[src/rtl/card_pkg.sv]
// Shared types and constants for the card board writer/readers.
// Board geometry, card ID encoding and dealer FSM states.
package card_pkg;

  localparam int N_CELLS = 36;
  localparam int CARD_W  = 5;
  localparam int ADDR_W  = $clog2(N_CELLS);
  localparam int LFSR_W  = 16;

  localparam logic [LFSR_W-1:0] LFSR_MASK  = 16'hB400;
  localparam logic [CARD_W-1:0] CARD_EMPTY = 5'h1F;

  typedef logic [CARD_W-1:0] card_t;
  typedef logic [ADDR_W-1:0] addr_t;

  typedef enum logic [1:0] {
    IDLE,
    INIT,
    SHUFFLE,
    DONE
  } dealer_state_t;

  function automatic logic [4:0] pairs_for_level(
    input logic [1:0] lv
  );
    logic [4:0] p;
    unique case (1'b1)
      (lv == 2'd0): p = 5'd8;
      (lv == 2'd1): p = 5'd12;
      default:      p = 5'd18;
    endcase
    return p;
  endfunction

endpackage

[src/rtl/card_dealer_lfsr16.sv]
// 16-bit right-shifting Galois LFSR with synchronous load.
// Shared by the dealer shuffle and the game timer.
module lfsr16 #(
  parameter logic [15:0] SEED = 16'hACE1,
  parameter logic [15:0] MASK = 16'hB400
) (
  input  logic        clock,
  input  logic        reset_n,
  input  logic        load,
  input  logic [15:0] load_val,
  output logic [15:0] q
);

  logic [15:0] r_q;

  always_ff @(posedge clock or negedge reset_n) begin
    if (!reset_n) begin
      r_q <= SEED;
    end else if (load) begin
      r_q <= load_val;
    end else begin
      r_q <= (r_q >> 1) ^ (r_q[0] ? MASK : 16'h0000);
    end
  end

  assign q = r_q;

endmodule

[src/rtl/card_dealer.sv]
// Card dealer: fills and Fisher-Yates shuffles the 6x6 board.
// DEALER_SEED_PORT_EN adds seed_in, loaded into the LFSR on deal start.
module card_dealer
  import card_pkg::*;
#(
  parameter logic [15:0] SEED = 16'hACE1
) (
  input  logic        clock,
  input  logic        reset_n,
  input  logic        start,
  input  logic [1:0]  level,
`ifdef DEALER_SEED_PORT_EN
  input  logic [15:0] seed_in,
`endif
  output logic        busy,
  output logic        done,
  output logic        ready,
  output logic [4:0]  pairs,
  input  logic [5:0]  rd_addr1,
  input  logic [5:0]  rd_addr2,
  output card_t       rd_data1,
  output card_t       rd_data2
);

  localparam addr_t LAST = addr_t'(N_CELLS - 1);
  localparam addr_t NC   = addr_t'(N_CELLS);

  dealer_state_t r_state;
  dealer_state_t w_next;

  card_t       r_board [N_CELLS];
  addr_t       r_n;
  addr_t       r_k;
  addr_t       r_i;
  logic [4:0]  r_pairs;
  logic        r_ready;

  logic [15:0] w_lfsr;
  logic        w_accept;
  logic        w_load;
  logic [15:0] w_load_val;
  addr_t       w_m;
  addr_t       w_r;
  logic        w_hit;
  logic        w_unused_lfsr;

  assign w_accept = (r_state == IDLE) && start;

`ifdef DEALER_SEED_PORT_EN
  assign w_load     = w_accept;
  assign w_load_val = (seed_in == 16'h0000) ? SEED : seed_in;
`else
  assign w_load     = 1'b0;
  assign w_load_val = SEED;
`endif

  lfsr16 #(
    .SEED (SEED),
    .MASK (LFSR_MASK)
  ) u_lfsr (
    .clock    (clock),
    .reset_n  (reset_n),
    .load     (w_load),
    .load_val (w_load_val),
    .q        (w_lfsr)
  );

  assign w_unused_lfsr = ^w_lfsr[15:6];

  // smear i down to the enclosing all-ones mask
  assign w_m = r_i | (r_i >> 1) | (r_i >> 2)
             | (r_i >> 3) | (r_i >> 4) | (r_i >> 5);
  assign w_r   = w_lfsr[5:0] & w_m;
  assign w_hit = (r_state == SHUFFLE) && (w_r <= r_i);

  always_ff @(posedge clock or negedge reset_n) begin
    if (!reset_n) begin
      r_state <= IDLE;
    end else begin
      r_state <= w_next;
    end
  end

  always_comb begin
    w_next = r_state;
    unique case (r_state)
      IDLE:    if (start) w_next = INIT;
      INIT:    if (r_k == LAST) w_next = SHUFFLE;
      SHUFFLE: if (w_hit && (r_i == 6'd1)) w_next = DONE;
      DONE:    w_next = IDLE;
      default: w_next = IDLE;
    endcase
  end

  always_ff @(posedge clock or negedge reset_n) begin
    if (!reset_n) begin
      r_n     <= '0;
      r_k     <= '0;
      r_i     <= '0;
      r_pairs <= '0;
      r_ready <= 1'b0;
      for (int c = 0; c < N_CELLS; c++) begin
        r_board[c] <= CARD_EMPTY;
      end
    end else begin
      if (w_accept) begin
        r_pairs <= pairs_for_level(level);
        r_n     <= {pairs_for_level(level), 1'b0};
        r_k     <= '0;
        r_ready <= 1'b0;
      end
      if (r_state == INIT) begin
        r_board[r_k] <= (r_k < r_n) ? card_t'(r_k >> 1)
                                    : CARD_EMPTY;
        r_k <= r_k + 6'd1;
        if (r_k == LAST) begin
          r_i <= r_n - 6'd1;
        end
      end
      if (w_hit) begin
        r_board[r_i] <= r_board[w_r];
        r_board[w_r] <= r_board[r_i];
        r_i          <= r_i - 6'd1;
        if (r_i == 6'd1) begin
          r_ready <= 1'b1;
        end
      end
    end
  end

  assign busy  = (r_state == INIT) || (r_state == SHUFFLE);
  assign done  = (r_state == DONE);
  assign ready = r_ready;
  assign pairs = r_pairs;

  assign rd_data1 = (rd_addr1 < NC) ? r_board[rd_addr1] : CARD_EMPTY;
  assign rd_data2 = (rd_addr2 < NC) ? r_board[rd_addr2] : CARD_EMPTY;

endmodule

[config.mk]
export PLATFORM = ihp-sg13g2
export DESIGN_NAME = card_dealer
export DESIGN_NICKNAME = d
export VERILOG_FILES = /design/src/rtl/card_pkg.sv /design/src/rtl/card_dealer_lfsr16.sv /design/src/rtl/card_dealer.sv
export SDC_FILE = /design/constraint.sdc
export NUM_CORES = 1
export LEC_CHECK = 0
export BUFFER_PORTS_ARGS = -buffer_cell sg13g2_buf_1
export CORE_MARGIN = 20
export CORE_UTILIZATION = 30
export DETAILED_ROUTE_END_ITERATION = 10
export HOLD_SLACK_MARGIN = 0.05
export PLACE_DENSITY = 0.52
export SETUP_SLACK_MARGIN = 0.1
export SYNTH_ARGS = -nofsm -noshare
export SYNTH_HDL_FRONTEND = slang
export SYNTH_SLANG_ARGS = --single-unit
[constraint.sdc]
create_clock -name clock -period 4.65 [get_ports clock]
set_input_delay 1.1625 -clock clock [delete_from_list [all_inputs] [get_ports clock]]
set_output_delay 1.1625 -clock clock [all_outputs]
set_load 0.03 [all_outputs]
; Yosys cells after proc, flatten, opt, wreduce, memory -nomap -nowiden
; Index checks and enable logic that the tools add are counted.
[classes]
add_sub_neg = 3
mul = 0
div = 0
order_cmp = 12
eq_ne = 9
shifts = 0
muxes = 40
bitwise = 12
n_reduce_logical = 14
[ops]
columns = op, n
row1 = $bwmux W180, 3
row2 = $mux W180, 2
row3 = $bmux W5 S6, 4
row4 = $demux W5 S6, 3
row5 = $mux W5, 14
row6 = $ge A7 B7 Y1 const B, 5
row7 = $not A6 Y7, 5
row8 = $mux W6, 5
row9 = $lt A7 B1 Y1 const B, 3
row10 = $mux W16, 1
row11 = $xor A15 B16 Y16, 1
row12 = $lt A6 B6 Y1 const B, 2
row13 = $sub A6 B1 Y6 const B, 2
row14 = $pmux W5 S2, 1
row15 = $pmux W2 S4, 1
row16 = $add A6 B1 Y6 const B, 1
row17 = $and A6 B6 Y6, 1
row18 = $eq A6 B1 Y1 const B, 1
row19 = $eq A6 B6 Y1 const B, 1
row20 = $le A6 B6 Y1, 1
row21 = $logic_and A1 B1 Y1, 6
row22 = $lt A6 B6 Y1, 1
row23 = $mux W2, 3
row24 = $or A6 B1 Y6, 1
row25 = 14 further kinds, 22
[word_totals]
reg_bits = 216
latchBits = 0
ramBits = 0
mem_bits_ro = 0
inputBits = 17
output_inout_bits = 18
word_cells = 132
mem_count = 0

; Longest topological paths before layout
; Gate-level depths: netlist of the first run.
[depth]
depth_word = 13
ltp_mapped = 16
mapped_depth_nobuf = 8

; Cells and area by module
; From an unflattened synthesis of the first run, not the netlist that was laid out.
[unflattened]
hier_cells = 2425
area_unflattened_um2 = 35558.3
[modules_own_cells]
columns = mod, n_inst, cells_per_inst, area_per_inst_um2, seq_area_each_um2
row1 = card_dealer, 1, 2370, 34275.6, 9699.8
row2 = lfsr16, 1, 55, 1282.8, 783.8

; Least setup slack after synthesis of the first run
; Ideal clock, no wire load.
[synth_timing]
kind = input to output
from = in rd_addr1[0]
to = out rd_data1[1]
arrival_ns = 2.712
required_ns = 3.488
setup_slack_ns = 0.776
path_stages = 7
path_buffers = 4
cell_sequence = buf_1 > buf_2 > buf_2 > buf_2 > mux2_1 > mux4_1 > a22oi_1
[synth_via]
elab_chain_len = 5
elab_cells_between_ends = 6
classes_between = 1 x order compare / 4 x mux / 1 x bitwise
[synth_lines]
columns = element, line_no
row1 = "start, declared", card_dealer.sv:19  ; input logic [5:0] rd_addr1,
row2 = $not A6 Y7 (implied by the code), card_dealer.sv:136  ; assign rd_data1 = (rd_addr1 < NC) ? r_board[rd_addr1] : CARD_EMPTY;
row3 = $bmux W5 S6, card_dealer.sv:136
row4 = $mux W5 (implied by the code) (2 in series), card_dealer.sv:136
row5 = $mux W5 *, card_dealer.sv:136
row6 = "end, declared", card_dealer.sv:21  ; output card_t rd_data1,
; Every way passes the cells marked *; elsewhere a longest branch is shown, timed or not. The select of a mux whose other input is x is not followed.

; Final worst setup path of the first run
[layout_timing]
from = in rd_addr1[1]
to = out rd_data1[3]
; Same word-level chain as after synthesis.

==> out/qor.csv, run 1 <==
metric,value,unit
post-CTS setup buffers,0,
"CTS clk-pin slew, worst paths",20,ps
port buffer count,33,
Worst VDD drop,3.37,mV
H-Tree Depth,2,
"reg-to-reg slack, setup",840,ps
Remaining DRCs,0,
P_leak,5290,nW
post-synth top area share,29.6,%
initial antenna violation count,4,
Max Fclk,248,MHz
die width,384,microns
"Arr. time, crit path",2870,ps
Tmin final,4040,ps
Chip Height,384,microns
Max-Cap Viols,0,
1st-iter DRT viols,2471,
total global routing overflow,0,
Top Ports,35,
DR vias,20400,
Slew Limit Fails,0,
Final ANT Viol Nets,0,
Post-Syn Area per Cell,14.6,sq um
core area,117000,sq um
clock root buffer,buf_16,
Comb power frac,5.4,%
share of cells above drive strength 1,4.19,%
largest net degree at the start of global routing,9,
pwr dens,123,nW/um^2
syn nets,2442,
Fin Setup TNS,0,ps
Placement Setup Slack,645,ps
#FFs+latches synth,214,
total track usage,11.3,%
P&R area growth vs syn,-2.60,%
TritonCTS Buffers,32,
Slew headroom,58.6,%
Hold WC Path Type,reg -> reg,
final hold slack,191,ps
final period utilization,86.8,%
Final HPWL DP,106000,microns
Setup WS post-layout,613,ps
Worst setup SP type,input pin,
Switching Fraction,16.7,%
Starting Density,30.4,%
Slew @ Worst Pin,1040,ps
prevailing post-synth register cell,dfrbpq_1,
die area,147000,sq um
final hold vios,0,
Inst Count DP,2258,
multi-input logic area,19900,sq um
Post-Route WL,133000,microns
Pre-antenna DRT Iters,7,
Clock Path Buffers,3,
Yosys top cell by area,dfrbpq_1,
Ys Warns,1,
Clk pwr share,38.5,%
pins over their fanout limit,0,
post-synth cell types,39,
Mapped Area,35500,sq um
"top cells by area, synth","dfrbpq_1, mux4_1, buf_1",
Switch Pwr,0.000707,W
sequential power share,56.1,%
post-synthesis sequential area ratio,29.6,%
routability-driven placement congestion ratio,0.683,
sequential cell area,10500,sq um
cts hold-fix bufs,0,
Worst setup EP type,primary output,
vias in the first global route,18700,
DR vias/cell,8.91,
required time of the critical path,3490,ps
well tap count,0,
CTS resizes,0,
Synth Instances,2425,
post-route insts no fill,2294,
critical path peak fanout,8,
Std-Cell Rows,90,
Internal Power,0.00353,W
CTS tree,done,
CTS Sinks,214,
Setup-failing EPs final,0,
Wirelength per Cell,58.0,microns
Clock Latency Late Sink,280,ps
status,"complete, no violations",
fillers,7862,
nets@finish,2309,
unrepaired setup endpoints after global routing,no,
first-pass GRT wire length,180000,microns
Clock Skew,18.1,ps
critical path class,in -> out,
## per-layer routing
metal | up-vias | GRT usage [%] | wire length [microns]
Metal2 | 9828 | 23.7 | 50400
Metal5 | - | 0.617 | 3190
Metal4 | 232 | 2.78 | 18800
Metal3 | 1828 | 18.8 | 60700
Metal1 | 8553 | - | -
## cells by family after synthesis
group,Yosys count,synth area share (%)
muxes,172,15.7
and+or+nand+nor,863,21.4
buffers and inverters,541,14.4
other,1,0.0205
DFF,214,29.6
AOI/OAI and AO/OA,629,18.7
xor gates and xnor gates,5,0.205
## worst max-delay path, cell delays in order
cell	delay (ps)
buf_1	170
buf_2	220
buf_1	260
mux4_1	190
nor2b_1	80
a21oi_1	100
mux4_1	200
nor3_1	40
a21oi_1	230
buf_1	220
## metrics by stage
| stage | cell area [sq um] | util (%) | power [W] |
|---|---|---|---|
| after floorplan | 35500 | - | 0.00255 |
| after global placement | 33000 | 28.3 | 0.00262 |
| after detailed placement | 33000 | 28.3 | 0.00262 |
| after CTS | 34500 | 29.6 | 0.00424 |
| after global routing | 34500 | 29.6 | 0.00432 |
| final | 34500 | 29.6 | 0.00424 |
## cell type report
| type | instances | area share (%) |
|---|---|---|
| flip-flops and latches | 214 | 30.3 |
| clock buffers | 33 | 4.33 |
| inverters | 78 | 1.24 |
| repair buffers | 296 | 6.48 |
| clock inverters | 1 | 0.0210 |
| diodes | 2 | 0.0315 |
| multi-input cells | 1669 | 57.5 |
| tie cells | 1 | 0.0210 |
## synthesized netlist by cell type (49+ instances only)
master	n
nand2b_1	60
a22oi_1	131
nor2_1	186
nor2b_1	49
buf_1	302
mux2_1	49
a21oi_1	121
buf_2	73
mux4_1	123
nand3_1	56
a221oi_1	111
and2_1	78
inv_1	76
nor3_1	68
nand2_1	197
dfrbpq_1	214
o21ai_1	239
## worst paths after layout
path | from | to | depth (start not counted)
worst max-delay path | rd_addr1[1] | rd_data1[3] | 10
worst min-delay path | u_lfsr.q[7] | u_lfsr.q[6] | 0
worst max register to register | r_i[3] | r_board[148] | 12
worst min register to register | u_lfsr.q[7] | u_lfsr.q[6] | 0
max in group asynchronous | reset_n | r_board[161] | 5
min in group asynchronous | reset_n | r_board[19] | 1
## placed cells by master (no fill, tap or decap)
master	n
o21ai_1	239
nor3_2	10
xor2_1	3
nand2b_1	60
inv_1	76
a21oi_1	121
xnor2_1	2
or2_1	47
nor4_1	20
mux2_1	49
buf_1	271
buf_2	20
nand3b_1	19
nand2_1	197
inv_2	3
mux4_1	123
a21o_1	25
buf_4	3
a22oi_1	131
buf_8	2
and3_1	14
a221oi_1	111
or4_1	10
nand2_2	6
antennanp	2
buf_16	33
and2_1	78
nor2b_1	49
nand3_1	56
nor2_2	12
nor2_1	186
and4_1	5
nor3_1	68
nor4_2	3
or3_1	6
nor2b_2	2
nand4_1	15
a21oi_2	2
dfrbpq_1	214
tielo	1
## power by group through the flow
stage | Combinational [W] | Sequential, W | Clock (W)
2_1_floorplan | 0.000152 | 0.00240 | 0
3_3_place_gp | 0.000219 | 0.00240 | 0
3_5_place_dp | 0.000223 | 0.00240 | 0
4_1_cts | 0.000224 | 0.00238 | 0.00163
5_1_grt | 0.000236 | 0.00238 | 0.00170
6_report | 0.000227 | 0.00238 | 0.00163
## sequential cells by signal, summed over array words and instances (netlist names)
register and flops:
r_board 180, r_k 6, r_state 2, u_lfsr.q 16, r_i 6, pairs 3, ready 1
Power figures use the tool's default switching activity.
==> run 2: changes to the inputs <==
--- a/config.mk
+++ b/config.mk
@@ -5,12 +5,13 @@
 export SDC_FILE = /design/constraint.sdc
 export NUM_CORES = 1
 export LEC_CHECK = 0
-export BUFFER_PORTS_ARGS = -buffer_cell sg13g2_buf_1
+export ABC_AREA = 1
 export CORE_MARGIN = 20
 export CORE_UTILIZATION = 30
 export DETAILED_ROUTE_END_ITERATION = 10
+export DONT_BUFFER_PORTS = 1
 export HOLD_SLACK_MARGIN = 0.05
-export PLACE_DENSITY = 0.52
+export PLACE_DENSITY = 0.51
 export SETUP_SLACK_MARGIN = 0.1
 export SYNTH_ARGS = -nofsm -noshare
 export SYNTH_HDL_FRONTEND = slang
==> run 2 against run 1 <==
Net effect: power rose to 2.6 times the previous value; design area rose by 13%; via count rose by 26%; synthesized cell count rose by 46%; largest cell class unchanged.
==> out/qor.csv, run 2 <==
metric,value,unit,change
Yosys top cell by area,dfrbpq_1,,
top layer in use,Metal5,,
"top cells by count, synth","nand2_1, a21oi_1, nor2_1, inv_1, dfrbpq_1",,
Finished Cell Area,39000,sq um,+13%
"count leader, synth",nand2_1,,
largest family of logic cells by synthesized area,simple AND/OR/NAND/NOR gates,,
TritonCTS Buffers,32,,unchanged
Clock Path Buffers,3,,unchanged
Setup-failing EPs final,0,,unchanged
Top Ports,35,,unchanged
port buffer count,0,,-100%
Synth Instances,3539,,+46%
Clk pwr share,14.9,%,-24 points
#FFs+latches synth,214,,unchanged
Worst setup SP type,input pin,,
fillers,9079,,+15%
CTS Sinks,214,,unchanged
final hold vios,0,,unchanged
"most common cell after layout, fill and taps aside",nand2_1,,
P&R area growth vs syn,-0.441,%,
syn nets,3556,,+46%
final period utilization,86.1,%,-0.72 points
Std-Cell Rows,94,,+4.4%
ANT cells,0,,-2
Switching Fraction,47.9,%,+31 points
Starting Density,30.5,%,+0.14 points
Worst setup EP type,primary output,,
Metal3 routed wirelength,68000,microns,+12%
Hold WC Path Type,reg -> reg,,
Worst Path Buf+Inv,4,,unchanged
Chip Height,401,microns,+4.5%
Post-Route WL,147000,microns,+10%
Switch Pwr,0.00534,W,+660%
DRT Metal2 WL,59000,microns,+17%
Slew Limit Fails,0,,unchanged
"slowest stage cell, crit path",a22oi_1,,
Top Family by Delay on Critical Path,buffers and inverters,,
die area,161000,sq um,+9.2%
nets@finish,3542,,+53%
Internal Power,0.00581,W,+65%
largest net degree at the start of global routing,215,,+206
required time of the critical path,3490,ps,about the same
CTS tree,done,,
clock root buffer,buf_16,,
CP Cell Sequence,inv_1 > buf_1 > buf_1 > buf_1 > a21oi_1 > a221oi_1 > nor3_1 > or4_1 > a22oi_1,,
compound-gate portion of the synthesized area,25.4,%,+6.6 points
post-synth top area share,26.8,%,-2.8 points
Largest Register,r_board,,
Mapped Area,39100,sq um,+10%
Final ANT Viol Nets,0,,unchanged
sequential power share,34.5,%,-22 points
total track usage,11.6,%,+0.27 points
pins over their fanout limit,0,,unchanged
Metal4 WL post-DR,17400,microns,-7.5%
Post-Syn Area per Cell,11.1,sq um,-24%
post-synth cell types,34,,-13%
Slew @ Worst Pin,985,ps,-53.2 ps
post-CTS setup buffers,0,,unchanged
Ys Warns,1,,unchanged
Tmin final,4000,ps,-33.3 ps
"top cells by area, synth","dfrbpq_1, a21oi_1, nand2_1",,
DR vias/cell,7.29,,-18%
dpl cell area,37500,sq um,+13%
routability-driven placement congestion ratio,0.619,,-9.3%
Clock Latency Late Sink,280,ps,about the same
critical path class,in -> out,,
Fin Setup TNS,0,ps,unchanged
Slew headroom,60.7,%,+2.1 points
total global routing overflow,0,,unchanged
mux share of post-synthesis cell area,0,%,-16 points
most frequent cells in the layout,"nand2_1, a21oi_1, nor2_1, inv_1, buf_1",,
Remaining DRCs,0,,unchanged
pwr dens,286,nW/um^2,+130%
die width,401,microns,+4.5%
initial antenna violation count,0,,-4
H-Tree Depth,2,,unchanged
critical path peak fanout,82,,+74
Largest register FFs,180,,unchanged
Final HPWL DP,113000,microns,+7.2%
simple-gate share of the synthesized area,33.5,%,+12 points
status,"complete, no violations",,
"CTS clk-pin slew, worst paths",20,ps,about the same
vias in the first global route,23800,,+27%
post-synthesis sequential area ratio,26.8,%,-2.8 points
share of cells above drive strength 1,6.27,%,+2.1 points
core area,128000,sq um,+9.8%
DR vias,25700,,+26%
"Arr. time, crit path",2840,ps,-30 ps
well tap count,0,,unchanged
1st-iter DRT viols,2324,,-5.9%
P_leak,5650,nW,+6.8%
xor/xnor share of the synthesized area,0.223,%,+0.018 points
Comb power frac,50.6,%,+45 points
prevailing post-synth register cell,dfrbpq_1,,
Wirelength per Cell,41.6,microns,-28%
Worst VDD drop,16.1,mV,+380%
Max Fclk,250,MHz,+0.83%
Max-Cap Viols,0,,unchanged
Pre-antenna DRT Iters,5,,-2
CP peak stage delay,320,ps,+60 ps
CTS resizes,0,,unchanged
first-pass GRT wire length,205000,microns,+14%
unrepaired setup endpoints after global routing,no,,
most used cell along the critical path,buf_1,,
cts hold-fix bufs,0,,unchanged
Clock Skew,14.0,ps,-4.12 ps
==> run 2: area by class of cell <==
| type | count | area (sq um) | area share [%] |
|---|---|---|---|
| multi-input combinational | 2663 | 23100 | 59.3 |
| clock inverter | 1 | 7.26 | 0.0186 |
| inverter | 364 | 2030 | 5.20 |
| tie | 1 | 7.26 | 0.0186 |
| sequential | 214 | 10500 | 26.9 |
| clock buffer | 33 | 1500 | 3.84 |
| timing repair buffer | 249 | 1830 | 4.68 |
==> run 2: logic make-up after synthesis <==
family,after synthesis
simple gates,1619
xor+xnor,6
other cells,1
buf+inv,661
flops,214
compound gates,1038
==> run 2: worst paths after layout <==
check	from	endpoint	slack, ps	cells past startpoint
hold reg to reg	u_lfsr.q[6]	u_lfsr.q[5]	190	0
hold / removal	u_lfsr.q[6]	u_lfsr.q[5]	190	0
max in group asynchronous	reset_n	r_i[1]	3220	0
min in group asynchronous	reset_n	r_board[99]	1100	0
setup reg to reg	r_i[2]	r_board[153]	1090	20
setup / recovery	rd_addr2[2]	rd_data2[4]	650	9
==> run 2: routing by layer <==
layer   global-route usage, %  up-vias
Metal5                  0.421        -
Metal4                   2.46      145
Metal3                   19.4     1691
Metal2                   24.7    12100
Metal1                      -    11800
==> run 2: through the flow <==
stage / total power, W / std cells / worst slack (ps) / hold WS, ps / util (%)
after floorplan: 0.00728 / 3539 / 1190 / 184 / -
after global placement: 0.00936 / 3491 / 749 / 185 / 29.2
after detailed placement: 0.00934 / 3491 / 695 / 187 / 29.2
after CTS: 0.0110 / 3525 / 697 / 193 / 30.4
after global routing: 0.0117 / 3525 / 477 / 196 / 30.4
final: 0.0112 / 3525 / 646 / 192 / 30.4
==> run 2: power by group through the flow <==
stage | combinational (W) | sequential, W | clock, W
2_1_floorplan | 0.00370 | 0.00358 | 0
3_3_place_gp | 0.00550 | 0.00387 | 0
3_5_place_dp | 0.00549 | 0.00385 | 0
4_1_cts | 0.00549 | 0.00384 | 0.00166
5_1_grt | 0.00607 | 0.00390 | 0.00174
6_report | 0.00565 | 0.00384 | 0.00166
==> run 3: changes to the inputs <==
--- a/config.mk
+++ b/config.mk
@@ -11,7 +11,6 @@
 export DETAILED_ROUTE_END_ITERATION = 10
 export DONT_BUFFER_PORTS = 1
 export HOLD_SLACK_MARGIN = 0.05
-export PLACE_DENSITY = 0.51
 export SETUP_SLACK_MARGIN = 0.1
 export SYNTH_ARGS = -nofsm -noshare
 export SYNTH_HDL_FRONTEND = slang
==> run 3 against run 2 <==
Net effect: power shrank 1.9%; via count is 1.6% higher; register-to-register slack worse by 130 ps; sequential power is essentially flat; routed wire length fell by 8.8%; first-iteration DRC count rose by 30%; clock skew hardly changed; flip-flop and latch count unchanged; critical endpoint unchanged; count of clock-buffer cells in the layout stayed put; hold slack about the same; largest power group unchanged; utilization about the same.
==> out/qor.csv, run 3 (same netlist as run 2, synthesis figures left out) <==
metric,value,unit,change
status,"complete, no violations",,
P_leak,5680,nW,+0.68%
DR vias,26100,,+1.6%
Hold WC Path Type,reg -> reg,,
Tmin final,3940,ps,-62.8 ps
port buffer count,0,,unchanged
Slew Limit Fails,0,,unchanged
core area,128000,sq um,unchanged
largest net degree at the start of global routing,215,,unchanged
Worst setup EP type,primary output,,
critical path peak fanout,82,,unchanged
required time of the critical path,3490,ps,about the same
unrepaired setup endpoints after global routing,no,,
Setup-failing EPs final,0,,unchanged
pwr dens,281,nW/um^2,-1.8%
Clock Path Buffers,3,,unchanged
H-Tree Depth,2,,unchanged
Chip Height,401,microns,unchanged
Fin Setup TNS,0,ps,unchanged
post-CTS setup buffers,0,,unchanged
Std-Cell Rows,94,,unchanged
most frequent cells in the layout,"nand2_1, a21oi_1, nor2_1, inv_1, buf_1",,
die area,161000,sq um,unchanged
Wirelength per Cell,38.0,microns,-8.7%
"Arr. time, crit path",2780,ps,-60 ps
initial antenna violation count,0,,unchanged
nets@finish,3537,,-0.14%
die width,401,microns,unchanged
"reg-to-reg slack, setup",960,ps,-130 ps
vias in the first global route,23300,,-2.1%
pins over their fanout limit,0,,unchanged
Clock Skew,14.5,ps,+0.447 ps
Starting Density,30.5,%,unchanged
Worst setup SP type,input pin,,
Finished Cell Area,38900,sq um,-0.12%
Largest Register,r_board,,
"CTS clk-pin slew, worst paths",20,ps,about the same
Max-Cap Viols,0,,unchanged
cts hold-fix bufs,0,,unchanged
Slew @ Worst Pin,1030,ps,+44.0 ps
"most common cell after layout, fill and taps aside",nand2_1,,
clock root buffer,buf_16,,
routability-driven placement congestion ratio,0.663,,+7.1%
1st-iter DRT viols,3025,,+30%
share of cells above drive strength 1,6.14,%,-0.13 points
final hold slack,192,ps,+0.439 ps
DR vias/cell,7.42,,+1.8%
CTS resizes,0,,unchanged
Final ANT Viol Nets,0,,unchanged
Max Fclk,254,MHz,+1.6%
CTS tree,done,,
Clock Latency Late Sink,280,ps,about the same
TritonCTS Buffers,32,,unchanged
P&R area growth vs syn,-0.556,%,
final hold vios,0,,unchanged
Slew headroom,59.0,%,-1.8 points
well tap count,0,,unchanged
Pre-antenna DRT Iters,5,,unchanged
Final HPWL DP,103000,microns,-8.9%
Worst VDD drop,8.31,mV,-48%
first-pass GRT wire length,189000,microns,-7.6%
dpl cell area,37400,sq um,-0.12%
Top Ports,35,,unchanged
Largest register FFs,180,,unchanged
Remaining DRCs,0,,unchanged
final period utilization,84.8,%,-1.3 points
fillers,8939,,-1.5%
critical path class,in -> out,,
Post-Route WL,134000,microns,-8.8%
ANT cells,0,,unchanged
total track usage,10.5,%,-1.1 points
CTS Sinks,214,,unchanged
total global routing overflow,0,,unchanged
-- run 3: cell count changes in the layout (fill, tap and decap cells not counted), sizes merged --
cell  change
buf       -5
-- run 3: critical path: stages --
cell and delay (ps):
inv_1 150, buf_1 170, buf_1 180, buf_1 190
a21oi_1 100, a221oi_1 160, nor3_1 80, or4_1 270
a22oi_1 300
-- run 3: layer usage --
layer / vias to the layer above / track usage (%) / routed length (microns)
Metal3: 2111 / 17.2 / 59800
Metal4: 218 / 2.30 / 19700
Metal2: 12000 / 22.8 / 51400
Metal5: - / 0.375 / 2700
Metal1: 11800 / - / -
-- run 3: layout make-up --
cell class	count	area [sq um]	area share (%)
Multi-Input combinational cell	2663	23100	59.4
Sequential cell	214	10500	26.9
Inverter	364	2030	5.21
Timing Repair Buffer	244	1780	4.57
Clock buffer	33	1500	3.85
Clock inverter	1	7.26	0.0186
Tie cell	1	7.26	0.0186
-- run 3: final timing paths --
path                             start          end  depth (start not counted)
setup / recovery           rd_addr2[2]  rd_data2[4]                          9
hold / removal             u_lfsr.q[9]  u_lfsr.q[8]                          0
min in group asynchronous      reset_n  u_lfsr.q[7]                          0
max in group asynchronous      reset_n  r_board[38]                          0
hold reg to reg            u_lfsr.q[9]  u_lfsr.q[8]                          0
setup reg to reg                r_i[2]  r_board[38]                         18
-- run 3: where the power goes --
part / internal (W) / switching (W)
combinational: 0.00138 / 0.00407
sequential: 0.00338 / 0.000458
clock: 0.00103 / 0.000616
total: 0.00579 / 0.00514
-- run 3: through the flow --
step	utilization [%]	cells	setup WS, ps	total power [W]
after global routing	30.3	3520	562	0.0114
after floorplan	-	3539	1190	0.00728
after global placement	29.2	3486	748	0.00904
after detailed placement	29.2	3486	696	0.00906
final	30.3	3520	709	0.0109
after CTS	30.3	3520	699	0.0107
